===== src/rtl/sequence_generator.sv =====
// Programmable serial pattern transmitter: shifts a latched pattern out MSB-first,
// repeating it repeat_cnt+1 times with an optional idle gap between copies.
module sequence_generator #(
  parameter int PAT_W = 16,
  parameter int LEN_W = 5
) (
  input  logic             clk,
  input  logic             reset,
  input  logic             start,
  input  logic [PAT_W-1:0] pattern,
  input  logic [LEN_W-1:0] pat_len,
  input  logic [7:0]       repeat_cnt,
  input  logic [3:0]       gap_len,
  input  logic             hold,
  output logic             out_bit,
  output logic             out_valid,
  output logic             last_bit,
  output logic             busy,
  output logic             done,
  output logic             err
);

  typedef enum logic [1:0] {IDLE, SEND, GAP, DONE} state_t;

  localparam logic [LEN_W-1:0] MAX_LEN = LEN_W'(PAT_W);

  state_t           state, state_n;
  logic [PAT_W-1:0] pat_q;
  logic [LEN_W-1:0] len_q, idx, idx_n;
  logic [3:0]       gap_q, gc, gc_n;
  logic [8:0]       cp, cp_n;
  logic             load;
  logic             ob_n, ov_n, lb_n, busy_n, done_n, err_n;

  function automatic logic bit_at(input logic [PAT_W-1:0] p, input logic [LEN_W-1:0] i);
    logic [PAT_W-1:0] s;
    s = p >> i;
    return s[0];
  endfunction

  // State registers track what is being presented this cycle; idx is the bit
  // currently shown, so a stall never consumes a bit and release shows idx-1.
  always_comb begin
    state_n = state;
    idx_n   = idx;
    cp_n    = cp;
    gc_n    = gc;
    load    = 1'b0;
    ob_n    = 1'b0;
    ov_n    = 1'b0;
    lb_n    = 1'b0;
    busy_n  = 1'b0;
    done_n  = 1'b0;
    err_n   = 1'b0;
    unique case (state)
      IDLE: begin
        if (start) begin
          if (pat_len != '0 && pat_len <= MAX_LEN) begin
            load    = 1'b1;
            state_n = SEND;
            idx_n   = pat_len - 1'b1;
            cp_n    = {1'b0, repeat_cnt};
            busy_n  = 1'b1;
            ov_n    = 1'b1;
            ob_n    = bit_at(pattern, pat_len - 1'b1);
            lb_n    = (pat_len == LEN_W'(1));
          end else begin
            err_n = 1'b1;
          end
        end
      end
      SEND: begin
        busy_n = 1'b1;
        if (hold) begin
          ob_n = out_bit;
        end else if (idx != '0) begin
          idx_n = idx - 1'b1;
          ov_n  = 1'b1;
          ob_n  = bit_at(pat_q, idx - 1'b1);
          lb_n  = (idx == LEN_W'(1));
        end else if (cp != '0) begin
          if (gap_q != '0) begin
            state_n = GAP;
            gc_n    = gap_q;
          end else begin
            idx_n = len_q - 1'b1;
            cp_n  = cp - 9'd1;
            ov_n  = 1'b1;
            ob_n  = bit_at(pat_q, len_q - 1'b1);
            lb_n  = (len_q == LEN_W'(1));
          end
        end else begin
          state_n = DONE;
          done_n  = 1'b1;
        end
      end
      GAP: begin
        busy_n = 1'b1;
        if (hold) begin
          ob_n = out_bit;
        end else if (gc == 4'd1) begin
          state_n = SEND;
          gc_n    = '0;
          idx_n   = len_q - 1'b1;
          cp_n    = cp - 9'd1;
          ov_n    = 1'b1;
          ob_n    = bit_at(pat_q, len_q - 1'b1);
          lb_n    = (len_q == LEN_W'(1));
        end else begin
          gc_n = gc - 4'd1;
        end
      end
      DONE: state_n = IDLE;
      default: state_n = IDLE;
    endcase
  end

  always_ff @(posedge clk or posedge reset) begin
    if (reset) begin
      state     <= IDLE;
      idx       <= '0;
      cp        <= '0;
      gc        <= '0;
      pat_q     <= '0;
      len_q     <= '0;
      gap_q     <= '0;
      out_bit   <= 1'b0;
      out_valid <= 1'b0;
      last_bit  <= 1'b0;
      busy      <= 1'b0;
      done      <= 1'b0;
      err       <= 1'b0;
    end else begin
      state     <= state_n;
      idx       <= idx_n;
      cp        <= cp_n;
      gc        <= gc_n;
      if (load) begin
        pat_q <= pattern;
        len_q <= pat_len;
        gap_q <= gap_len;
      end
      out_bit   <= ob_n;
      out_valid <= ov_n;
      last_bit  <= lb_n;
      busy      <= busy_n;
      done      <= done_n;
      err       <= err_n;
    end
  end

endmodule


===== config.mk =====
export PLATFORM = asap7
export DESIGN_NAME = sequence_generator
export DESIGN_NICKNAME = d
export VERILOG_FILES = /design/src/rtl/sequence_generator.sv
export SDC_FILE = /design/constraint.sdc
export NUM_CORES = 1
export LEC_CHECK = 0
export ABC_CLOCK_PERIOD_IN_PS = 480
export BUFFER_PORTS_ARGS = -buffer_cell BUFx2_ASAP7_75t_R
export CAP_MARGIN = 25
export CORE_AREA = 1 1 11 11.2
export CORNER = WC
export CTS_BUF_LIST = BUFx2_ASAP7_75t_R BUFx4_ASAP7_75t_R BUFx8_ASAP7_75t_R
export DETAILED_ROUTE_END_ITERATION = 8
export DIE_AREA = 0 0 12 12.2
export PLACE_DENSITY = 0.78
export SETUP_SLACK_MARGIN = 10.0
export SYNTH_ARGS = -nofsm -noshare
export SYNTH_HDL_FRONTEND = slang
export SYNTH_SLANG_ARGS = --single-unit

===== constraint.sdc =====
# times in ps, capacitances in fF
create_clock -name clk -period 480 [get_ports clk]
set_input_delay 48 -clock clk [delete_from_list [all_inputs] [get_ports clk]]
set_output_delay 48 -clock clk [all_outputs]
set_load 1 [all_outputs]

# Yosys cells after proc, flatten, opt, wreduce, memory -nomap -nowiden
# Cells that the tools add are included.
# Widths: inputs -> output; s select.
[totals]
ff_bits = 51
[op_classes]
order_cmp = 1
eq_ne = 19
n_reduce_logical = 14
n_addsub = 5
shift = 3
muxes = 70
[op_table]
columns = ["operator", "n"]
rows = [
  ["$mux 9", 8],
  ["$shr 16x5->1", 3],
  ["$mux 5", 8],
  ["$mux 1", 32],
  ["$pmux 9 s3", 1],
  ["$mux 4", 6],
  ["$ne 2x2->1 const B", 9],
  ["$mux 2", 8],
  ["$eq 5x1->1 const B", 3],
  ["$pmux 5 s3", 1],
  ["$sub 5x1->5 const B", 3],
  ["$reduce_bool 5->1", 2],
  ["$ne 3x3->1 const B", 3],
  ["$pmux 1 s3", 3],
  ["$reduce_and 9->1", 1],
  ["$reduce_bool 9->1", 1],
  ["$sub 9x1->9 const B", 1],
  ["$pmux 2 s4", 1],
  ["$pmux 4 s2", 1],
  ["$reduce_and 8->1", 1],
  ["$reduce_and 7->1", 1],
  ["$reduce_and 6->1", 1],
  ["$le 5x5->1 const B", 1],
  ["$eq 2x2->1 const B", 2],
  ["other kinds (11)", 11],
]

# Longest topological paths before layout
# Gate-level depths: netlist of the first run.
[depth]
depth_word = 7
mapped_depth = 9

# Worst setup path before layout of the first run
# No wires, ideal clock.
[synth_timing]
path_type = "register to register"
from = "reg cp[0]"
to = "reg cp[8]"
slack_ps = 0.3
arrival_time_ps = 446.4
synth_period_minus_slack_ps = 479.7
path_stages_with_launch = 10
setup_time_ps = 33.3
t_required_ps = 446.7
n_path_buf = 3
cell_sequence = "DFFASRHQNx1 AND4x1 BUFx2 NAND3x1 AO21x1 AO22x1 BUFx2 NAND3x1 AO32x1 BUFx2"
[synth_via]
elab_chain_len = 6
elab_cells_between_ends = 11
classes_between = "add/sub: 1; eq/ne: 1; mux: 7; reduce/logical: 2"
[synth_rtl]
columns = ["item", "line_no", "text"]
rows = [
  ["start: declaration", "31", "logic [8:0] cp, cp_n;"],
  ["start signal: assignment", "136", "cp <= cp_n;"],
  ["$sub 9x1->9", "87, 105", ""],
  ["$mux 9", "82", "if (gap_q != '0) begin"],
  ["$mux 9", "81", "end else if (cp != '0) begin"],
  ["$mux 9", "76", "end else if (idx != '0) begin"],
  ["$mux 9", "74", "if (hold) begin"],
  ["$pmux 9 s3", "55", "unique case (state)"],
]
# Parallel ways exist; a longest one is shown, timed or not. The select of a mux whose other input is x is not followed.
# A chain may end at the register's enable or synchronous reset.

# Worst setup path after layout of the first run
[layout_timing]
from = "reg state[0]"
to = "reg idx[3]"
[layout_via]
elab_chain_len = 3
elab_cells_between_ends = 13
classes_between = "eq/ne: 9; mux: 1; reduce/logical: 3"
[layout_rtl]
columns = ["item", "line_no", "text"]
rows = [
  ["start: declaration", "27", "state_t state, state_n;"],
  ["start signal: assignment", "134", "state <= state_n;"],
  ["$eq 2x1->1 (tied with other cells)", "55", ""],
  ["$ne 3x3->1 (no line) (tied with other cells)", "n/a", ""],
  ["$reduce_and 8->1 (no line)", "n/a", ""],
  ["end signal: assignment", "135", "idx <= idx_n;"],
  ["end: declaration", "29", "logic [LEN_W-1:0] len_q, idx, idx_n;"],
]
# Parallel ways exist; a longest one is shown, timed or not.

==> flow_summary.rst, run 1 <==
.. list-table::
   :header-rows: 1

   * - Metric
     - Value
   * - Count of non-filler cells in the finished layout
     - roughly 620
   * - HP Start
     - repeat_cnt[7]
   * - Cell type of the slowest stage on the worst timing path
     - DFFASRHQNx1
   * - Horiz. Die Dim
     - 12 um
   * - Final Wtd Congestion
     - between 0.5 and 0.6
   * - Depth of the worst register-to-register path
     - 7
   * - Post-synthesis to final-layout area growth
     - 21.50%
   * - Kind of capture point of the worst setup path
     - flop
   * - Setup slack on the worst flop-to-flop path
     - between 20 and 25 ps
   * - Chip height
     - around 12 um
   * - Estimated wirelength of the detail-placed design
     - roughly 900 um
   * - Hold/Removal Path Class
     - in -> reg
   * - Global-route wire length before repair
     - 1877 um
   * - Final Power
     - 0.6841 mW
   * - Number of rows in the core area
     - 37
   * - Number of iterations in the first detailed-routing pass
     - 4
   * - CTS max path bufs
     - 2
   * - Worst-path clk slew
     - about 70 ps
   * - CTS Root Buffer Type
     - BUFx2
   * - Drt via density
     - between 7 and 8
   * - Antenna Violating Nets Remaining
     - 0
   * - Family with the most delay on the worst path
     - compound AO/OA/AOI/OAI gates
   * - Final clock period utilization by the worst path
     - a little over nine tenths
   * - Routed WL
     - about 1200 um
   * - Setup skew after layout
     - 10.85 ps
   * - Overflow left after global routing
     - 0
   * - Highest achievable clock rate
     - 2.185 GHz
   * - Netlist area before placement
     - 52.84 sq um
   * - Final min period
     - 457.7 ps
   * - Destination of the worst register-to-register timing path
     - idx[3]$_DFFE_PP0P_
   * - Clock tree from TritonCTS
     - done
   * - Vias in the first global route
     - between 3000 and 4000
   * - Adder-cell area share of the yosys netlist
     - 0%
   * - Fraction of layout instances using a drive strength above 1
     - between 40% and 50%
   * - Drt drc
     - 0
   * - Final hold violation count
     - 0
   * - Tot GR Track Use
     - around a tenth
   * - Number of H-tree branching levels
     - 2
   * - Cell with the most instances on the worst path
     - AOI21x1
   * - Finish-stage setup viols
     - 0
   * - Post-layout net count
     - 586
   * - Critical path data arrival time
     - about 520 ps
   * - Outcome
     - finished clean
   * - Critical path buffer and inverter count
     - 2
   * - Placed cell count
     - about 570
   * - Simple logic cell fraction of the synthesized area
     - between 20% and 30%
   * - Input/output buffers
     - 42
   * - Count of pins over their slew limit
     - 0
   * - Detail-routed net length per standard cell
     - 1.900 um
   * - Number of ports placed on the die boundary
     - 43
   * - Main area contributors after synthesis
     - DFFASRHQNx1 (37%), AO21x1 (7.8%), OA21x2 (6.6%)
   * - Mapped Cells
     - about 400
   * - Power per unit of standard cell area
     - 10660 nW/um^2
   * - Peak supply drop
     - 3.807 mV
   * - Capturing element of the worst setup path
     - idx[3]$_DFFE_PP0P_
   * - Number of DRC violations after detailed-routing iteration 0
     - ~110
   * - Warnings from Yosys
     - 1
   * - Combinational family with the most area after synthesis
     - compound AO/OA/AOI/OAI gates
   * - Max-cap violations
     - 0
   * - Cell type with the largest total area after synthesis
     - DFFASRHQNx1
   * - Largest fanout of any net on the critical path
     - 8
   * - Req. time, crit path
     - 538 ps
   * - Initial Utilization
     - between 50% and 60%
   * - Instance count on the critical path
     - 7
   * - Filler cell count in the final layout
     - between 500 and 600
   * - Pin slew with the least headroom to its limit
     - between 150 and 200 ps
   * - Via count
     - around 4400
   * - Headroom to the max-slew limit
     - 50.51%
   * - Total die area
     - around 150 sq um
   * - Antenna cells
     - 0
   * - Leakage power
     - 594.3 nW
   * - Worst R2R Start
     - state[0]$_DFFE_PP0P_
   * - Worst stage delay on the critical path
     - 141 ps
   * - Source of the critical timing path
     - state[0]$_DFFE_PP0P_
   * - Pin count of the biggest net entering global routing
     - 36
   * - Distinct cell type count after synthesis
     - 38
   * - Average instance area after synthesis
     - between 0.1 and 0.15 sq um
   * - Crit-path cells
     - BUFx3 -> AND2x2 -> AO32x1 -> AOI21x1 -> INVx4 -> OA211x2 -> AOI21x1
   * - Xor/xnor cell area share of the yosys netlist
     - 3.063%
   * - Total CTS buffers
     - 5
   * - Fraction of synthesized cell area taken by the top area cell type
     - 36.59%
   * - Startpoint types
     - flop
   * - Placeable core region
     - ~99 sq um
   * - Critical path start-end classification
     - reg -> reg
   * - Area fraction in compound gates after synthesis
     - 31.51%
   * - Proportion of synthesized chip area in sequential cells
     - a little over a third
   * - Total Neg Setup Slack
     - 0 ps
   * - Clk sinks
     - 51
   * - RSZ-0062 raised after global routing
     - no
   * - Insertion delay to the later sink of the worst-skew pair
     - between 80 and 90 ps
   * - Total of flip-flops plus latches after synthesis
     - 51
==> kinds of logic (layout without fill, tap and decap cells) <==
| logic type | count (synthesis) | in the layout |
|---|---|---|
| xor+xnor | 10 | 10 |
| compound gates | 152 | 152 |
| simple gates | 112 | 112 |
| flops | 51 | 51 |
| buf+inv | 78 | 172 |
| other cells | 1 | 51 |
==> routing by layer <==
layer	track usage (%)	up-vias	routed length (um)
M3	19.78	340	586
M2	22.72	2378	438
M7	0	-	0
M1	-	1671	-
M4	2.326	32	125
M6	0	0	0
M5	2.389	0	32
==> registers in the layout (all words and copies together), names as in the netlist, 2 cells and up <==
| signal | cells |
|---|---|
| idx | 5 |
| cp | 9 |
| gc | 4 |
| len_q | 5 |
| pat_q | 16 |
| gap_q | 4 |
| state | 2 |
==> worst min-delay path by stage <==
stage | to | slack, ps | cells after the start
after floorplan | last_bit$_DFF_PP0_ | 38 | 1
after global placement | last_bit$_DFF_PP0_ | 72 | 2
after detailed placement | last_bit$_DFF_PP0_ | 71 | 2
after CTS | cp[4]$_DFFE_PP0P_ | 1 | 3
after global routing | cp[7]$_DFFE_PP0P_ | 1 | 3
final | cp[7]$_DFFE_PP0P_ | 7 | 3
==> report_power, final <==
part           total [mW]  switching [mW]  internal (mW)
clock              0.0394          0.0300        0.00935
combinational       0.433           0.207          0.225
sequential          0.212          0.0444          0.167
==> cells in the mapped netlist, drive strengths merged <==
cell type	n
OA222	2
TIEHI	1
AOI22	4
OR2	4
AO211	1
AND4	7
OA21	34
OAI22	3
INV	47
NAND3	3
NOR3	2
AO31	1
OR3	9
DFFASRHQN	51
OR5	2
AND3	22
OA211	20
OR4	7
OA33	1
AO32	10
BUF	31
OA31	1
XNOR2	7
AOI21	20
AO21	47
XOR2	3
NOR2	4
AO221	3
NAND2	26
OAI21	4
AND2	21
AND5	5
AO22	1
==> placed cells by master (no fill, tap or decap), drive strengths merged <==
cell type	count
AND2	21
AND3	22
AND4	7
AND5	5
AO21	47
AO211	1
AO22	1
AO221	3
AO31	1
AO32	10
AOI21	20
AOI22	4
BUF	124
DFFASRHQN	51
INV	48
NAND2	26
NAND3	3
NOR2	4
NOR3	2
OA21	34
OA211	20
OA222	2
OA31	1
OA33	1
OAI21	4
OAI22	3
OR2	4
OR3	9
OR4	7
OR5	2
TIEHI	51
XNOR2	7
XOR2	3
==> tightest hold or removal path: cells and delay by family <==
family,cells,cell delay (ps)
buf+inv,1,23
compound gates,2,59
==> stage by stage <==
step | hold slack (ps) | cell area, sq um | setup WS [ps] | utilization, %
floorplan | 38.17 | 55.04 | 12.30 | -
global placement | 72.09 | 60.49 | 25.22 | 60.94
detailed placement | 70.97 | 60.49 | 14.73 | 60.94
CTS | 1.156 | 62.69 | 10.00 | 63.16
global route | 1.337 | 64.20 | 13.58 | 64.67
finish | 7.244 | 64.20 | 22.34 | 64.67
==> cell type report <==
class	instances	area [sq um]	share of cell area (%)
sequential	51	19.33	30.12
tap	74	2.158	3.361
clock buffer	5	0.3645	0.5678
timing repair buffer	119	8.894	13.85
tie	51	2.231	3.475
clock inverter	1	0.08748	0.1363
inverter	47	2.114	3.293
multi-input combinational	274	29.01	45.20
==> timing repair <==
item	CTS	global route
setup endpoints to repair	0	9
setup buffers	0	10
endpoints found under the hold margin	35	10
gates resized for setup	0	1
hold buffers	24	10
(Power assumes the default switching activity.)
==> run 2: changes to the inputs <==
ABC_CLOCK_PERIOD_IN_PS = 520   (was 480)
CORE_AREA = 1 1 10.5 10.7   (was 1 1 11 11.2)
DIE_AREA = 0 0 11.5 11.7   (was 0 0 12 12.2)
PLACE_DENSITY = 0.82   (was 0.78)
clock period = 520 ps   (was 480 ps; I/O delays follow)
==> flow_summary.rst, run 2 (synthesis gave the netlist of run 1 again) <==
.. list-table::
   :header-rows: 1

   * - Metric
     - Value
   * - Outcome
     - finished clean
   * - Pin count of the biggest net entering global routing
     - 32
   * - Horiz. Die Dim
     - 11.50 um
   * - Clock tree from TritonCTS
     - done
   * - Post-synthesis to final-layout area growth
     - 17.47%
   * - Source of the critical timing path
     - idx[0]$_DFFE_PP0P_
   * - Hold/Removal Path Class
     - in -> reg
   * - Clk sinks
     - between 50 and 60
   * - Filler cell count in the final layout
     - 472
   * - Number of ports placed on the die boundary
     - 43
   * - Headroom to the max-slew limit
     - between 50 and 60%
   * - Depth of the worst register-to-register path
     - 7
   * - Number of iterations in the first detailed-routing pass
     - 4
   * - Setup slack on the worst flop-to-flop path
     - 35 ps
   * - Capturing element of the worst setup path
     - out_bit$_DFFE_PP0P_
   * - Post-layout net count
     - 557
   * - Post-CTS setup-driven buffer insertion count
     - 0
   * - Number of DRC violations after detailed-routing iteration 0
     - 133
   * - Drt via density
     - 7.293
   * - Critical path start-end classification
     - reg -> reg
   * - Largest fanout of any net on the critical path
     - 12
   * - Startpoint types
     - flop
   * - Total CTS buffers
     - 5
   * - Instance area after placement
     - approximately 60 sq um
   * - CTS Root Buffer Type
     - BUFx2
   * - Count of non-filler cells in the finished layout
     - approximately 590
   * - Antenna cells
     - 0
   * - Number of H-tree branching levels
     - 2
   * - Req. time, crit path
     - 590 ps
   * - Routed WL
     - roughly 1100 um
   * - Final Core Density
     - a little over two thirds
   * - Final min period
     - 485.0 ps
   * - Top reg by flops
     - pat_q
   * - Final Wtd Congestion
     - slightly below 0.6
   * - Critical path data arrival time
     - ~560 ps
   * - Total die area
     - ~130 sq um
   * - Overflow left after global routing
     - 0
   * - Highest achievable clock rate
     - roughly 2.1 GHz
   * - Global-route wire length before repair
     - approximately 1900 um
   * - Peak supply drop
     - 3.097 mV
   * - Input/output buffers
     - 42
   * - Worst-path clk slew
     - approximately 70 ps
   * - Largest register FFs
     - 16
   * - Detail-routed net length per standard cell
     - 1.944 um
   * - Insertion delay to the later sink of the worst-skew pair
     - ~90 ps
   * - # resized after CTS
     - 0
   * - RSZ-0062 raised after global routing
     - no
   * - Worst R2R Start
     - idx[0]$_DFFE_PP0P_
   * - Max-cap violations
     - 0
   * - Number of rows in the core area
     - 35
   * - Final clock period utilization by the worst path
     - slightly above 90%
   * - Most common cell after layout, fill and taps aside
     - BUFx2
   * - Power per unit of standard cell area
     - roughly 9900 nW/um^2
   * - Vias in the first global route
     - about 3900
   * - Setup skew after layout
     - 10.66 ps
   * - Placeable core region
     - a little under 90 sq um
   * - Final hold violation count
     - 0
   * - Placed cell count
     - about 560
   * - Fraction of layout instances using a drive strength above 1
     - between 30% and 40%
   * - Drt drc
     - 0
   * - Antenna Violating Nets Remaining
     - 0
   * - Finish-stage setup viols
     - 0
   * - Top Registers
     - pat_q x16, cp x9
   * - Leading cell types in the layout, fill and taps excluded
     - BUFx2 (91), DFFASRHQNx1 (51), TIEHIx1 (51)
   * - Estimated wirelength of the detail-placed design
     - between 800 and 900 um
   * - Via count
     - roughly 4300
   * - Chip height
     - around 12 um
   * - CTS max path bufs
     - 2
   * - Total Neg Setup Slack
     - 0 ps
   * - Kind of capture point of the worst setup path
     - flop
   * - Leakage power
     - between 500 and 600 nW
   * - Destination of the worst register-to-register timing path
     - out_bit$_DFFE_PP0P_
   * - Initial Utilization
     - about 59%
   * - Count of pins over their slew limit
     - 0
   * - Pin slew with the least headroom to its limit
     - 147.8 ps
   * - Cell area after layout
     - approximately 62 sq um
   * - Tot GR Track Use
     - 10.50%
==> run 2: layout make-up <==
class	instances	area, sq um	share of cell area [%]
multi-input cells	274	29.01	46.75
flip-flops and latches	51	19.33	31.15
repair buffers	90	6.751	10.88
tie cells	51	2.231	3.594
inverters	47	2.114	3.406
well taps	70	2.041	3.289
clock buffers	6	0.4374	0.7047
clock inverters	2	0.1458	0.2349
==> run 2: critical path, stage by stage, from the launching register on <==
cell         delay (ps)
DFFASRHQNx1         139
BUFx2                72
INVx1                44
AND3x1               43
OR5x1                32
AND5x1               59
OA211x2              44
AO211x2              33
==> run 2: where the power goes <==
group / internal, mW / switching, mW
clock: 0.0105 / 0.0294
combinational: 0.192 / 0.184
sequential: 0.154 / 0.0438
==> run 2: what timing repair did <==
item	CTS	global route
hold buffers	23	1
hold endpoints to repair	39	1
setup endpoints to repair	0	0
==> run 2: worst min path at each step <==
stage | startpoint | end | slack, ps | depth (start not counted)
final | repeat_cnt[4] | cp[4]$_DFFE_PP0P_ | 8 | 3
after global routing | pattern[1] | pat_q[1]$_DFFE_PP0P_ | 0.8 | 3
after CTS | gap_len[2] | gap_q[2]$_DFFE_PP0P_ | 7 | 3
after detailed placement | pat_len[4] | last_bit$_DFF_PP0_ | 75 | 2
after global placement | pat_len[4] | last_bit$_DFF_PP0_ | 76 | 2
after floorplan | pat_len[4] | last_bit$_DFF_PP0_ | 42 | 1
==> run 2: layer usage <==
metal	vias to the layer above	routed length, um	global-route usage [%]
M1	1614	-	-
M2	2367	403	23.92
M3	306	592	22.44
M4	23	127	2.587
M5	0	26	2.106
M6	0	0	0
M7	-	0	0
==> run 2: through the flow <==
stage	setup slack, ps	total power, mW	hold WS [ps]
floorplan	40.33	0.5239	42.17
global placement	45.04	0.5633	76.12
detailed placement	45.19	0.5697	75.36
CTS	41.50	0.6099	6.929
global route	27.80	0.6362	0.7725
finish	34.96	0.6146	8.097
==> run 3: changes to the inputs <==
CELL_PAD_IN_SITES_DETAIL_PLACEMENT = 1   (was unset)
CELL_PAD_IN_SITES_GLOBAL_PLACEMENT = 2   (was unset)
CORE_AREA = 1 1 12.6 12.8   (was 1 1 10.5 10.7)
DIE_AREA = 0 0 13.6 13.8   (was 0 0 11.5 11.7)
PLACE_DENSITY = unset   (was 0.82)
PLACE_DENSITY_LB_ADDON = 0.1   (was unset)
==> flow_summary.rst, run 3 (synthesis gave the netlist of run 1 again) <==
.. list-table::
   :header-rows: 1

   * - Metric
     - Value
   * - Outcome
     - finished clean
   * - Routed WL
     - 1330 um
   * - Largest register FFs
     - 16
   * - Fraction of layout instances using a drive strength above 1
     - 37.55%
   * - Pre-CTS setup slack
     - about 43 ps
   * - Chip height
     - around 14 um
   * - Family with the most delay on the worst path
     - simple AND/OR/NAND/NOR gates
   * - Leakage power
     - approximately 570 nW
   * - Detail-routed net length per standard cell
     - 2.188 um
   * - Peak supply drop
     - just over 3 mV
   * - Power per unit of standard cell area
     - around 10000 nW/um^2
   * - Startpoint types
     - flop
   * - Count of non-filler cells in the finished layout
     - slightly above 600
   * - Worst-path clk slew
     - 46 ps
   * - Number of DRC violations after detailed-routing iteration 0
     - around 90
   * - Final Wtd Congestion
     - between 0.5 and 0.6
   * - Critical path start-end classification
     - reg -> reg
   * - Instance area after placement
     - 60.29 sq um
   * - Input/output buffers
     - 42
   * - Kind of capture point of the worst setup path
     - flop
   * - Final Power
     - about 0.63 mW
   * - Top Registers
     - pat_q x16, cp x9
   * - Crit-path cells
     - AND5x2 -> AO221x1 -> AND2x2 -> AO32x1
   * - Placed cell count
     - about 580
   * - Sequential cell area
     - 19.33 sq um
   * - Final hold violation count
     - 0
   * - Filler cell count in the final layout
     - 921
   * - Total die area
     - approximately 190 sq um
   * - Drt via density
     - ~7
   * - Pin slew with the least headroom to its limit
     - ~180 ps
   * - CTS Root Buffer Type
     - BUFx4
   * - Antenna cells
     - 0
   * - Antenna Violating Nets Remaining
     - 0
   * - Hold/Removal Path Class
     - in -> reg
   * - Initial Utilization
     - between 30% and 40%
   * - Highest achievable clock rate
     - approximately 2.1 GHz
   * - Clk sinks
     - a little over 50
   * - Horiz. Die Dim
     - 13.60 um
   * - Number of H-tree branching levels
     - 2
   * - Max-cap violations
     - 0
   * - Worst stage delay on the critical path
     - around 130 ps
   * - Post-synthesis to final-layout area growth
     - 18.54%
   * - Req. time, crit path
     - 584 ps
   * - Post-route M2 wirelength
     - 598 um
   * - Total Neg Setup Slack
     - 0 ps
   * - RSZ-0062 raised after global routing
     - no
   * - Vias in the first global route
     - approximately 4000
   * - Number of ports placed on the die boundary
     - 43
   * - Clock tree from TritonCTS
     - done
   * - Cell type of the slowest stage on the worst timing path
     - DFFASRHQNx1
   * - Number of rows in the core area
     - 43
   * - Critical path buffer and inverter count
     - 0
   * - Largest fanout of any net on the critical path
     - 14
   * - Setup skew after layout
     - approximately 6.4 ps
   * - Drt drc
     - 0
   * - Leading cell types in the layout, fill and taps excluded
     - BUFx2 (87), DFFASRHQNx1 (51), TIEHIx1 (51)
   * - Area of combinational cells with multiple inputs
     - between 20 and 30 sq um
   * - Overflow left after global routing
     - 0
   * - Estimated wirelength of the detail-placed design
     - between 1000 and 1500 um
   * - Finish-stage setup viols
     - 0
   * - Pin count of the biggest net entering global routing
     - 27
   * - Number of iterations in the first detailed-routing pass
     - 4
   * - Top reg by flops
     - pat_q
   * - Headroom to the max-slew limit
     - 42.65%
   * - CTS max path bufs
     - 2
   * - Count of pins over their slew limit
     - 0
   * - Final clock period utilization by the worst path
     - 89.57%
   * - Post-CTS setup-driven buffer insertion count
     - 0
   * - Cell area after layout
     - 62.64 sq um
   * - Critical path data arrival time
     - around 530 ps
   * - Placeable core region
     - between 100 and 150 sq um
   * - Detailed-routed wire length on M4
     - ~91 um
   * - Worst-case setup margin in the final layout
     - around 54 ps
   * - Tot GR Track Use
     - just under 9%
   * - Total CTS buffers
     - 5
   * - Via count
     - around 4300
   * - Amount of wire on M3 after detailed routing
     - between 600 and 700 um
   * - Global-route wire length before repair
     - 2114 um
   * - Post-layout net count
     - 558
   * - Insertion delay to the later sink of the worst-skew pair
     - roughly 90 ps
   * - Most common cell after layout, fill and taps aside
     - BUFx2
   * - Final min period
     - between 400 and 500 ps
==> run 3: changes by cell type in the layout (fill, tap and decap cells not counted) <==
cell,before,now
BUFx2,91,87
BUFx3,2,4
BUFx4,0,5
BUFx5,2,0
BUFx6f,1,0
INVx2,2,1
INVx3,0,2
==> run 3: power breakdown <==
group          leakage, nW  switching, mW  internal (mW)
Sequential             127         0.0425          0.154
Combinational          429          0.189          0.194
Clock                 11.8         0.0318         0.0158
==> run 3: timing repair <==
item | CTS | global route
hold buffers | 22 | 0
endpoints found under the setup margin | 0 | 0
gates resized for setup | 0 | 0
hold endpoints to repair | 24 | 0
==> run 3: stage by stage <==
step,util [%],hold WS [ps]
after CTS,46.69,1.090
final,46.69,3.275
after global placement,44.94,71.32
after detailed placement,44.94,71.65
after global routing,46.69,0.3898
after floorplan,-,42.17
==> run 3: metal layers <==
layer / vias up / GRT usage, % / share of wire, %
M1: 1616 / - / -
M7: - / 0 / 0
M6: 0 / 0 / 0
M5: 0 / 1.931 / 2.0
M3: 213 / 16.31 / 46
M4: 22 / 2.373 / 6.8
M2: 2411 / 23.29 / 45
==> run 3: path summary, 6_finish.rpt <==
check | from | to | slack (ps) | cells past startpoint
setup / recovery | idx[1]$_DFFE_PP0P_ | cp[8]$_DFFE_PP0P_ | 54 | 4
hold / removal | hold | last_bit$_DFF_PP0_ | 3 | 3
setup reg to reg | idx[1]$_DFFE_PP0P_ | cp[8]$_DFFE_PP0P_ | 54 | 4
hold reg to reg | gc[3]$_DFFE_PP0P_ | gc[3]$_DFFE_PP0P_ | 92 | 1
max in group asynchronous | reset | pat_q[5]$_DFFE_PP0P_ | 342 | 4
min in group asynchronous | reset | idx[0]$_DFFE_PP0P_ | 23 | 3
==> run 3: worst min-delay path, cell delays in order <==
cell and delay, ps:
BUFx2 28, OAI22x1 15, BUFx2 28
==> run 3: cell type report <==
cell class	count	share of cell area [%]
multi-input cells	274	46.32
flip-flops and latches	51	30.87
repair buffers	91	10.68
well taps	86	4.004
tie cells	51	3.561
inverters	47	3.375
clock buffers	5	0.8147
clock inverters	3	0.3724
